===== src/rtl/imem_controller.sv =====
// Single-port 256x8 instruction memory access controller: loader writes vs CPU fetch reads.
// Write occupies 2 cycles, read 3 (fe_valid 2 cycles after fe_ack); requesters hold req until their ack.
module imem_controller #(
    parameter int ADDR_W       = 8,
    parameter int DATA_W       = 8,
    parameter int MAX_LD_BURST = 4
) (
    input  logic              clk,
    input  logic              reset,
    input  logic              ld_req,
    input  logic [ADDR_W-1:0] ld_add,
    input  logic [DATA_W-1:0] ld_data,
    output logic              ld_ack,
    input  logic              fe_req,
    input  logic [ADDR_W-1:0] fe_add,
    output logic              fe_ack,
    output logic              fe_valid,
    output logic [DATA_W-1:0] fe_data,
    output logic              busy,
    output logic [ADDR_W-1:0] mem_add,
    output logic [DATA_W-1:0] mem_ip,
    output logic              mem_rw,
    input  logic [DATA_W-1:0] mem_op
);

    localparam int CNT_W = $clog2(MAX_LD_BURST + 1);
    localparam logic [CNT_W-1:0] MAX_CNT = CNT_W'(MAX_LD_BURST);

    typedef enum logic [1:0] {
        IDLE    = 2'd0,
        WRITE   = 2'd1,
        READ    = 2'd2,
        CAPTURE = 2'd3
    } state_t;

    state_t           state;
    logic [CNT_W-1:0] starve_cnt;

    always_ff @(posedge clk) begin
        if (reset) begin
            state      <= IDLE;
            starve_cnt <= '0;
            ld_ack     <= 1'b0;
            fe_ack     <= 1'b0;
            fe_valid   <= 1'b0;
            fe_data    <= '0;
            busy       <= 1'b0;
            mem_add    <= '0;
            mem_ip     <= '0;
            mem_rw     <= 1'b1;
        end else begin
            ld_ack   <= 1'b0;
            fe_ack   <= 1'b0;
            fe_valid <= 1'b0;
            unique case (state)
                IDLE: begin
                    // Loader may only starve a pending fetch for MAX_LD_BURST grants in a row.
                    if (ld_req && (!fe_req || starve_cnt < MAX_CNT)) begin
                        mem_add    <= ld_add;
                        mem_ip     <= ld_data;
                        mem_rw     <= 1'b0;
                        ld_ack     <= 1'b1;
                        busy       <= 1'b1;
                        starve_cnt <= fe_req ? starve_cnt + CNT_W'(1) : '0;
                        state      <= WRITE;
                    end else if (fe_req) begin
                        mem_add    <= fe_add;
                        mem_rw     <= 1'b1;
                        fe_ack     <= 1'b1;
                        busy       <= 1'b1;
                        starve_cnt <= '0;
                        state      <= READ;
                    end else begin
                        mem_rw <= 1'b1;
                    end
                end
                WRITE: begin
                    mem_rw <= 1'b1;
                    busy   <= 1'b0;
                    state  <= IDLE;
                end
                READ: begin
                    state <= CAPTURE;
                end
                CAPTURE: begin
                    fe_data  <= mem_op;
                    fe_valid <= 1'b1;
                    busy     <= 1'b0;
                    state    <= IDLE;
                end
                default: state <= IDLE;
            endcase
        end
    end

endmodule


===== config.mk =====
export PLATFORM = ihp-sg13g2
export DESIGN_NAME = imem_controller
export DESIGN_NICKNAME = d
export VERILOG_FILES = /design/src/rtl/imem_controller.sv
export SDC_FILE = /design/constraint.sdc
export NUM_CORES = 1
export LEC_CHECK = 0
export BUFFER_PORTS_ARGS = -buffer_cell sg13g2_buf_2
export CAP_MARGIN = 30
export CELL_PAD_IN_SITES_DETAIL_PLACEMENT = 0
export CELL_PAD_IN_SITES_GLOBAL_PLACEMENT = 1
export CORE_ASPECT_RATIO = 1.4
export CORE_MARGIN = 22
export CORE_UTILIZATION = 41
export CTS_CLUSTER_SIZE = 8
export DETAILED_ROUTE_END_ITERATION = 10
export PLACE_DENSITY_LB_ADDON = 0.3
export SYNTH_ARGS = -nofsm -noshare
export SYNTH_HDL_FRONTEND = slang
export SYNTH_SLANG_ARGS = --single-unit
export TNS_END_PERCENT = 20

===== constraint.sdc =====
create_clock -name clk -period 1.4 [get_ports clk]
set_input_delay 0.28 -clock clk [delete_from_list [all_inputs] [get_ports clk]]
set_output_delay 0.28 -clock clk [all_outputs]
set_load 0.005 [all_outputs]

# Yosys cells after proc, flatten, opt, wreduce, memory -nomap -nowiden
# Cells that the tools add are included.
[totals]
ff_bits = 34
input_bits = 36
out_inout_bits = 29
word_cells = 46
[op_classes]
addsub = 1
order_cmp = 1
eq_ne = 4
n_mux = 16
bitwise_logic = 1
reduce_logical = 13
[ops]
columns = ["cell", "n"]
rows = [
  ["2-to-1 mux 8 bit", 2],
  ["2-to-1 mux 3 bit", 3],
  ["2-to-1 mux 1 bit", 6],
  ["one-hot mux 2 bit (3 select lines)", 1],
  ["AND reduction 2 bit", 3],
  ["nonzero test 2 bit", 3],
  ["equality test 2 bit, second input constant", 2],
  ["2-to-1 mux 2 bit", 2],
  ["one-hot mux 1 bit (2 select lines)", 2],
  ["OR reduction 2 bit", 2],
  ["adder 3 x 1 -> 3 bit, second input constant", 1],
  ["less-than comparator 3 bit, second input constant", 1],
  ["!= test 3 bit, second input constant", 1],
  ["OR reduction 3 bit", 1],
  ["equality test 2 x 1 -> 1 bit, second input constant", 1],
  ["zero test 2 bit", 1],
  ["logical AND 1 bit", 1],
  ["zero test 1 bit", 1],
  ["logical OR 1 bit", 1],
  ["NOT 1 bit", 1],
]

# Longest topological paths before layout
# Gate-level depths: netlist of run 1.
[depth]
depth_word = 5
mapped_depth = 6
mapped_depth_nobuf = 4

# Worst setup path after synthesis of run 1
# OpenSTA, ideal clock, no wires.
[synth_timing]
path_type = "input port to flip-flop"
start = "input port fe_req"
end = "register mem_add[0]"
setup_time_ns = 0.126
t_arrival_ns = 0.748
t_required_ns = 1.274
path_slack_ns = 0.527
stages = 5
path_buffers = 1
path_cell_list = "nand2_1 > buf_8 > nand2_2 > a221oi_1 > nor3_1"
[synth_via]
elab_chain_len = 5
word_cells_on_any_way = 6
classes_between = "mux: 1; reduce/logical: 5"
[synth_rtl]
columns = ["item", "line", "source"]
rows = [
  ["start: declaration", "14", "input logic fe_req,"],
  ["zero test 1 bit", "58", "if (ld_req && (!fe_req || starve_cnt < MAX_CNT)) begin"],
  ["logical OR 1 bit", "58", ""],
  ["logical AND 1 bit", "58", ""],
  ["nonzero test 2 bit (no line)", "--", ""],
  ["AND reduction 2 bit (no line)", "--", ""],
  ["end signal: assignment", "59", "mem_add <= ld_add;"],
  ["end: declaration", "20", "output logic [ADDR_W-1:0] mem_add,"],
]
# Parallel ways exist; a longest one is shown, timed or not.
# A chain may end at the register's enable or synchronous reset.

# Final worst setup path of run 1
[layout_timing]
start = "register state[0]"
end = "register mem_add[7]"
[layout_via]
elab_chain_len = 2
[layout_rtl]
columns = ["item", "line", "source"]
rows = [
  ["start: declaration", "36", "state_t state;"],
  ["start signal: assignment", "41", "state <= IDLE;"],
  ["start signal: assignment", "65", "state <= WRITE;"],
  ["start signal: assignment", "72", "state <= READ;"],
  ["zero test 2 bit", "55", "unique case (state)"],
  ["AND reduction 2 bit (no line)", "--", ""],
]
# Every way passes these cells.

==> results of run 1 <==
-- through the flow --
stage                     cells  instance area [um2]  util [%]
after floorplan             197                 3120         -
after global placement      262                 3640      52.5
after detailed placement    262                 3640      52.5
after CTS                   277                 3800      54.8
after global routing        277                 3800      54.8
final                       277                 3800      54.8
-- layer usage --
| metal | part of all wire (%) | track usage [%] | routed length (um) |
|---|---|---|---|
| Metal2 | 55 | 14.2 | 3330 |
| Metal3 | 45 | 8.64 | 2720 |
| Metal4 | 0.44 | 0 | 27 |
| Metal5 | 0 | 0 | 0 |
-- how the worst min path moves through the flow --
stage	start	endpoint	slack (ns)	depth (start not counted)
2_1_floorplan	starve_cnt[0]	starve_cnt[2]	0.28	2
3_3_place_gp	fe_data[6]	fe_data[6]	0.28	2
3_5_place_dp	fe_data[6]	fe_data[6]	0.29	2
4_1_cts	reset	fe_data[6]	0.21	2
5_1_grt	reset	fe_data[6]	0.20	2
6_report	reset	fe_data[6]	0.22	2
-- where the power goes --
group	total [mW]	internal (mW)	switching (mW)
Clock	0.478	0.248	0.230
Combinational	0.193	0.0917	0.101
Sequential	1.39	1.38	0.0171
-- worst max-delay path: stages (launching register included) --
cell      delay (ns)
dfrbpq_1        0.24
nor2_2          0.15
nor2b_2         0.19
buf_1           0.15
nor2_1          0.05
nor3_1          0.09
-- layout make-up --
class | instances | area (um2) | area share, %
tie | 34 | 247 | 6.49
multi-input combinational | 116 | 1050 | 27.5
inverter | 1 | 5.44 | 0.143
clock buffer | 9 | 131 | 3.44
sequential | 34 | 1670 | 43.8
clock inverter | 6 | 32.7 | 0.859
timing repair buffer | 77 | 675 | 17.8
-- state kept, by name, indices dropped and copies added (netlist names) --
name,cells
fe_data,8
mem_add,8
mem_ip,8
starve_cnt,3
state,2
busy,1
fe_ack,1
fe_valid,1
ld_ack,1
mem_rw,1
-- logic make-up after synthesis --
kind of cell	after synthesis	share of synthesized area, %
buf+inv	13	5.49
flops	34	57.9
simple gates	85	24.4
other cells	1	0.252
mux	1	0.631
compound gates	30	11.4
-- layout by cell type, fill, tap and decap left out, types with 7 or more instances in the layout --
master,n
a221oi_1,8
tiehi,34
and2_1,10
nor3_1,11
buf_1,13
buf_2,64
nor2_1,13
inv_1,7
buf_4,9
a21oi_1,19
nand2_1,36
dfrbpq_1,34
==> results.py, run 1 <==
metrics = {
    "run_status": {
        "outcome": "finished clean",
    },
    "sta": {
        "worstMarginPinSlew_ns": 0.173,
        "fin_crit_sh_pct": 71.6,
        "setup_viol": 0,
        "fin_skew_ns": 0.00224,
        "slew_headroom_pct": 93.1,
        "hold_viol": 0,
        "period_needed_ns": 1.00,
        "drv_fanout": 0,
        "timing.hold.ws_ns": 0.218,
        "tns_ns": 0,
        "rsz0062_at_grt": "false",
        "slew_viol_final": 0,
        "max_freq_mhz": 998,
        "worst_slack_ns": 0.398,
    },
    "power": {
        "power_per_cell_area_mw_per_mm2": 543,
        "power_mw": 2.06,
        "static-leakage-power_nw": 206,
        "vdd_ir_drop_max_uv": 3450,
    },
    "drt": {
        "vias": 1346,
        "drtAntennaViolNets": 0,
        "drt_iter0_drc": 76,
        "dr.pass1.iters": 4,
        "wl_um": 6080,
        "via_per_inst": 4.86,
        "drc": 0,
        "wl_per_cell_um": 22.0,
    },
    "floorplan": {
        "die_w_um": 115,
        "start_util_pct": 41.5,
        "dieArea_mm2": 0.0164,
        "fp.dieH_um": 143,
        "io_pins": 65,
        "n_tap_cell": 0,
        "rows": 26,
        "core_mm2": 0.00693,
    },
    "place": {
        "gp_congestion": 0.546,
        "portBuffers": 64,
        "pre_cts_slack_ns": 0.271,
        "dp_hpwl_um": 4890,
    },
    "yosys": {
        "syn_area_mm2": 0.00288,
        "synth_cell_types": 24,
        "yosys.area.top_type": "dfrbpq_1",
        "synth_seq_cells": 34,
        "synthCells": 164,
        "synth.area.top_cells": "dfrbpq_1 (58%), nand2_1 (9.1%), a21oi_1 (6.0%)",
        "yosysWarningCount": 1,
        "yosysTopAreaCellShare_pct": 57.9,
        "yosysMostFrequentCell": "nand2_1",
        "avgSynthCellArea_um2": 17.5,
        "synth_common_cells": "nand2_1 (36), dfrbpq_1 (34), a21oi_1 (19)",
        "yosys_most_used_dff": "dfrbpq_1",
        "ys_seq_area_share_pct": 57.9,
    },
    "worst_setup_path": {
        "critPathArrivalTime_ns": 1.09,
        "reg2reg_from": "state[0]",
        "reg2reg_depth": 5,
        "cp-end-kind": "flip-flop",
        "crit_required_ns": 1.49,
        "crit_path_start_kind": "flip-flop",
        "r2r-end": "mem_add[7]",
        "crit_type": "reg2reg",
        "cp-startpoint": "state[0]",
        "crit_path_end": "mem_add[7]",
        "r2r_slack_ns": 0.40,
        "worstPathMaxFanout": 8,
    },
    "global_route": {
        "grt_pass1_vias": 1483,
        "antenna_found_initial": 0,
        "grt_pass1_wl_um": 9420,
        "grt_usage_pct": 5.55,
        "overflow": 0,
        "grt_max_degree": 9,
    },
    "clocking": {
        "cts_tree": "built",
        "cts.htree.levels": 3,
        "clk_path_buf_depth": 2,
        "cts_resized": 0,
        "numCtsBuffers": 9,
        "clk_pin_slew_worst_paths_ns": 0.04,
        "post-cts-setup-buffers": 0,
        "clkSinkCount": 34,
        "ctsHoldBuffers": 0,
        "cts_root_buf": "buf_4",
        "clk_latency_ns": 0.22,
    },
    "finish": {
        "num-fill-cells": 428,
        "finalNetCount": 309,
        "drive_above_1_share_pct": 27.4,
        "area_growth_pct": 32.2,
        "antenna_cells": 0,
    },
    "flow_run": {
        "maxCapViolCount": 0,
    },
    "worst_hold_path": {
        "hold_class": "in2reg",
    },
}
Note: power is estimated with default switching activity, not from simulation.
==> run 2: changes to the inputs <==
--- a/config.mk
+++ b/config.mk
@@ -11,7 +11,7 @@
 export CELL_PAD_IN_SITES_GLOBAL_PLACEMENT = 1
 export CORE_ASPECT_RATIO = 1.4
 export CORE_MARGIN = 22
-export CORE_UTILIZATION = 41
+export CORE_UTILIZATION = 35
 export CTS_CLUSTER_SIZE = 8
 export DETAILED_ROUTE_END_ITERATION = 10
 export PLACE_DENSITY_LB_ADDON = 0.3
==> constraint.sdc (replaced) <==
create_clock -name clk -period 0.8 [get_ports clk]
set_input_delay 0.16 -clock clk [delete_from_list [all_inputs] [get_ports clk]]
set_output_delay 0.16 -clock clk [all_outputs]
set_load 0.005 [all_outputs]
==> run 2 against run 1 <==
The flow now finishes with violations (negative setup slack). Clock skew barely moved. Worst hold slack lost 0.12 ns. Total power is 79% higher. Global-route usage shrank 0.42 points. Largest power group unchanged.
==> results.py, run 2 (synthesized netlist as in run 1, its figures left out) <==
metrics = {
    "run_status": {
        "outcome": "finished with violations",
        "violations": "negative setup slack",
    },
    "worst_hold_path": {
        "hold_class": "in2reg",
        "worstHoldStart": "ld_data[7]",
        "min_path_cells": 3,
        "min_delay_worst_endpoint": "mem_ip[7]",
    },
    "floorplan": {
        "fp.dieH_um": 151,
        "n_tap_cell": 0,
        "die_w_um": 121,
        "dieArea_mm2": 0.0182,
        "io_pins": 65,
        "core_mm2": 0.00808,
        "rows": 28,
        "start_util_pct": 35.6,
    },
    "sta": {
        "rsz0062_at_grt": "true",
        "setup_viol": 12,
        "timing.hold.ws_ns": 0.0990,
        "slew_headroom_pct": 94.5,
        "worstMarginPinSlew_ns": 0.138,
        "fin_crit_sh_pct": 102,
        "max_freq_mhz": 1220,
        "drv_fanout": 0,
        "hold_viol": 0,
        "period_needed_ns": 0.817,
        "tns_ns": -0.0746,
        "slew_viol_final": 0,
        "fin_skew_ns": 0.00254,
        "worst_slack_ns": -0.0173,
    },
    "power": {
        "power_mw": 3.69,
        "power_per_cell_area_mw_per_mm2": 894,
        "vdd_ir_drop_max_uv": 8650,
        "static-leakage-power_nw": 265,
    },
    "worst_setup_path": {
        "crit_required_ns": 0.91,
        "r2r-end": "starve_cnt[0]",
        "worstPathMaxFanout": 5,
        "critPathArrivalTime_ns": 0.92,
        "crit_path_start_kind": "flip-flop",
        "reg2reg_from": "state[1]",
        "reg2reg_depth": 5,
        "cp-end-kind": "flip-flop",
        "r2r_slack_ns": -0.02,
        "crit_type": "reg2reg",
    },
    "drt": {
        "wl_metal4_um": 34,
        "wl_metal3_um": 2890,
        "wl_um": 6320,
        "drt_iter0_drc": 67,
        "metal2_length_um": 3400,
        "drc": 0,
        "dr.pass1.iters": 4,
        "via_per_inst": 4.76,
        "drtAntennaViolNets": 0,
        "vias": 1418,
        "top_layer": "Metal4",
        "wl_per_cell_um": 21.2,
    },
    "global_route": {
        "grt_max_degree": 9,
        "antenna_found_initial": 0,
        "grt_pass1_vias": 1571,
        "overflow": 0,
        "grt_pass1_wl_um": 9920,
        "grt_usage_pct": 5.12,
    },
    "clocking": {
        "clk_path_buf_depth": 2,
        "clk_pin_slew_worst_paths_ns": 0.04,
        "numCtsBuffers": 9,
        "cts_root_buf": "buf_4",
        "cts_tree": "built",
        "ctsHoldBuffers": 0,
        "clkSinkCount": 34,
        "clk_latency_ns": 0.22,
        "cts.htree.levels": 3,
    },
    "place": {
        "portBuffers": 64,
        "pre_cts_slack_ns": -0.0979,
        "placed_cells": 278,
        "dp_hpwl_um": 5190,
        "gp_congestion": 0.538,
    },
    "flow_run": {
        "maxCapViolCount": 0,
    },
    "finish": {
        "finalNetCount": 330,
        "drive_above_1_share_pct": 33.9,
        "final_common_cell": "buf_2",
        "layout.cells.non_filler": 298,
        "antenna_cells": 0,
        "area_growth_pct": 43.7,
        "largestRegisters": "fe_data x8, mem_add x8, mem_ip x8",
        "final_cell_mix": "buf_2 (72), nand2_1 (36), tiehi (34)",
    },
}
-- run 2: changes by cell type in the layout (fill, tap and decap cells not counted), moves of 2 or more --
cell and change:
buf_2 +8, buf_8 +6, buf_4 +4, buf_1 +3
dfrbpq_1 -2, dfrbpq_2 +2, nor4_1 -2, nor4_2 +2
-- run 2: how the worst max path moves through the flow --
stage,startpoint,end,slack (ns),depth (start not counted)
final,state[1],starve_cnt[0],-0.02,5
after global routing,state[1],starve_cnt[1],-0.1,5
after CTS,state[0],starve_cnt[1],-0.03,5
after detailed placement,fe_req,mem_add[5],-0.1,5
after global placement,fe_req,mem_add[5],-0.07,5
after floorplan,state[0],starve_cnt[1],-0.02,6
-- run 2: power by group --
group / switching (mW) / internal [mW] / total, mW
Clock: 0.403 / 0.434 / 0.837
Combinational: 0.195 / 0.223 / 0.418
Sequential: 0.0269 / 2.41 / 2.44
Total: 0.625 / 3.07 / 3.69
-- run 2: repair_timing --
item                                    in CTS  in global routing
setup buffers                                1                  4
endpoints found under the setup margin      22                 28
pin swaps                                    2                  6
gates resized for setup                      3                  7
gates cloned                                 0                  0
-- run 2: stage by stage --
| step | cell area (um2) | utilization, % |
|---|---|---|
| global route | 4130 | 51.1 |
| detailed placement | 3890 | 48.2 |
| global placement | 3890 | 48.2 |
| floorplan | 3120 | - |
| finish | 4130 | 51.1 |
| CTS | 4070 | 50.3 |
-- run 2: routing by layer --
metal	vias up	GRT usage, %
Metal1	818	-
Metal2	593	12.4
Metal3	7	8.43
Metal4	0	0
Metal5	-	0
-- run 2: worst max-delay path, stage by stage (launching register included) --
cell,delay [ns]
dfrbpq_2,0.19
nor2_2,0.10
buf_2,0.10
nand3_1,0.11
mux2_1,0.16
nor2_2,0.05
-- run 2: area by class of cell --
cell class / count / area [um2]
fill: 490 / 3950
sequential: 34 / 1670
multi-input combinational: 116 / 1080
timing repair buffer: 98 / 969
tie: 34 / 247
clock buffer: 9 / 131
clock inverter: 6 / 32.7
inverter: 1 / 5.44
==> run 3: changes to the inputs <==
--- a/config.mk
+++ b/config.mk
@@ -5,7 +5,7 @@
 export SDC_FILE = /design/constraint.sdc
 export NUM_CORES = 1
 export LEC_CHECK = 0
-export BUFFER_PORTS_ARGS = -buffer_cell sg13g2_buf_2
+export BUFFER_PORTS_ARGS = -buffer_cell sg13g2_buf_4
 export CAP_MARGIN = 30
 export CELL_PAD_IN_SITES_DETAIL_PLACEMENT = 0
 export CELL_PAD_IN_SITES_GLOBAL_PLACEMENT = 1
@@ -14,7 +14,8 @@
 export CORE_UTILIZATION = 35
 export CTS_CLUSTER_SIZE = 8
 export DETAILED_ROUTE_END_ITERATION = 10
-export PLACE_DENSITY_LB_ADDON = 0.3
+export PLACE_DENSITY_LB_ADDON = 0.1
+export RECOVER_POWER = 50
 export SYNTH_ARGS = -nofsm -noshare
 export SYNTH_HDL_FRONTEND = slang
 export SYNTH_SLANG_ARGS = --single-unit
==> run 3 against run 2 <==
The run still ends with negative setup slack unresolved. Via count up 0.21%. Worst hold slack better by 0.0041 ns. Worst setup slack worse by 0.025 ns. Cell area up 8.0%. Global-route usage down 0.12 points. Critical endpoint is now starve_cnt[1]. Largest power group unchanged.
==> results.py, run 3 (synthesized netlist as in run 1, its figures left out) <==
metrics = {
    "clocking": {
        "clk_latency_ns": 0.22,
        "clk_pin_slew_worst_paths_ns": 0.04,
        "cts.htree.levels": 3,
        "clkSinkCount": 34,
        "cts_tree": "built",
        "cts_root_buf": "buf_4",
        "clk_path_buf_depth": 2,
        "numCtsBuffers": 9,
        "ctsHoldBuffers": 0,
    },
    "power": {
        "p_switching_mw": 0.642,
        "switching_share_pct": 17.0,
        "seqPwrFrac_pct": 64.6,
        "static-leakage-power_nw": 246,
        "clock_power_share_pct": 22.4,
        "power_per_cell_area_mw_per_mm2": 846,
        "intPower_mw": 3.13,
        "combPwrFrac_pct": 12.9,
        "vdd_ir_drop_max_uv": 5650,
        "power_mw": 3.78,
    },
    "finish": {
        "fin_util_pct": 55.2,
        "largestRegisters": "fe_data x8, mem_add x8, mem_ip x8",
        "finalNetCount": 329,
        "final_cell_mix": "buf_4 (60), tiehi (34), dfrbpq_1 (33)",
        "antenna_cells": 0,
        "postLayoutCellArea_mm2": 0.00446,
        "drive_above_1_share_pct": 30.6,
        "final_common_cell": "buf_4",
        "area_growth_pct": 55.1,
        "layout.cells.non_filler": 297,
    },
    "drt": {
        "via_per_inst": 4.78,
        "vias": 1421,
        "drc": 0,
        "drtAntennaViolNets": 0,
        "wl_per_cell_um": 21.2,
        "drt_iter0_drc": 59,
        "dr.pass1.iters": 4,
        "wl_um": 6300,
    },
    "place": {
        "placed_cells": 280,
        "place_area_mm2": 0.00422,
        "portBuffers": 64,
        "dp_hpwl_um": 5210,
        "gp_congestion": 0.517,
        "pre_cts_slack_ns": -0.0748,
    },
    "sta": {
        "slew_headroom_pct": 93.3,
        "drv_fanout": 0,
        "setup_viol": 17,
        "timing.hold.ws_ns": 0.103,
        "fin_crit_sh_pct": 105,
        "slew_viol_final": 0,
        "hold_viol": 0,
        "tns_ns": -0.245,
        "worst_slack_ns": -0.0421,
        "max_freq_mhz": 1190,
        "rsz0062_at_grt": "true",
        "fin_skew_ns": 0.00359,
        "worstMarginPinSlew_ns": 0.167,
        "period_needed_ns": 0.842,
    },
    "floorplan": {
        "io_pins": 65,
        "start_util_pct": 35.6,
        "rows": 28,
        "core_mm2": 0.00808,
        "dieArea_mm2": 0.0182,
        "n_tap_cell": 0,
        "die_w_um": 121,
        "fp.dieH_um": 151,
    },
    "flow_run": {
        "maxCapViolCount": 0,
    },
    "global_route": {
        "grt_max_degree": 9,
        "overflow": 0,
        "grt_usage_pct": 5.00,
        "grt_pass1_wl_um": 9690,
        "antenna_found_initial": 0,
        "grt_pass1_vias": 1538,
    },
    "worst_setup_path": {
        "crit_required_ns": 0.91,
        "cp-end-kind": "flip-flop",
        "crit_type": "reg2reg",
        "worstPathMaxFanout": 5,
        "crit_path_start_kind": "flip-flop",
        "critPathArrivalTime_ns": 0.95,
        "r2r_slack_ns": -0.04,
    },
    "run_status": {
        "outcome": "finished with violations",
        "violations": "negative setup slack",
    },
    "worst_hold_path": {
        "hold_class": "in2reg",
    },
}
-- run 3: final timing paths --
check,endpoint,start,depth (start not counted)
setup / recovery,starve_cnt[1],state[1],5
hold / removal,fe_data[7],mem_op[7],3
setup reg to reg,starve_cnt[1],state[1],5
hold reg to reg,fe_data[5],fe_data[5],2
-- run 3: repair_timing --
item	CTS	global route
setup endpoints to repair	21	23
resized for setup	1	16
setup buffers	0	2
pin swaps	1	11
endpoints found under the hold margin	0	0
-- run 3: final cells by class --
type	count	area [um2]
timing repair buffer	97	1270
sequential	34	1670
tie	34	247
inverter	1	5.44
clock buffer	9	131
multi-input combinational	116	1110
fill	493	3620
clock inverter	6	32.7
-- run 3: layer usage --
metal	routed length [um]	vias up	share of wire, %	track usage, %
Metal4	41	0	0.65	0
Metal1	-	813	-	-
Metal5	0	-	0	0
Metal3	2720	8	43	7.86
Metal2	3540	600	56	12.6
-- run 3: power groups by stage --
| stage | registers [mW] | clock network (mW) | logic (mW) |
|---|---|---|---|
| 2_1_floorplan | 2.46 | 0 | 0.189 |
| 3_5_place_dp | 2.47 | 0 | 0.479 |
| 5_1_grt | 2.45 | 0.954 | 0.539 |
| 4_1_cts | 2.44 | 0.880 | 0.481 |
| 3_3_place_gp | 2.46 | 0 | 0.480 |
| 6_report | 2.44 | 0.847 | 0.488 |
-- run 3: worst max-delay path, cell delays in order (launching register included) --
cell and delay [ns]:
dfrbpq_2 0.19, nor2_2 0.11, nand2b_1 0.13, buf_1 0.10
a21o_1 0.10, a21o_1 0.10
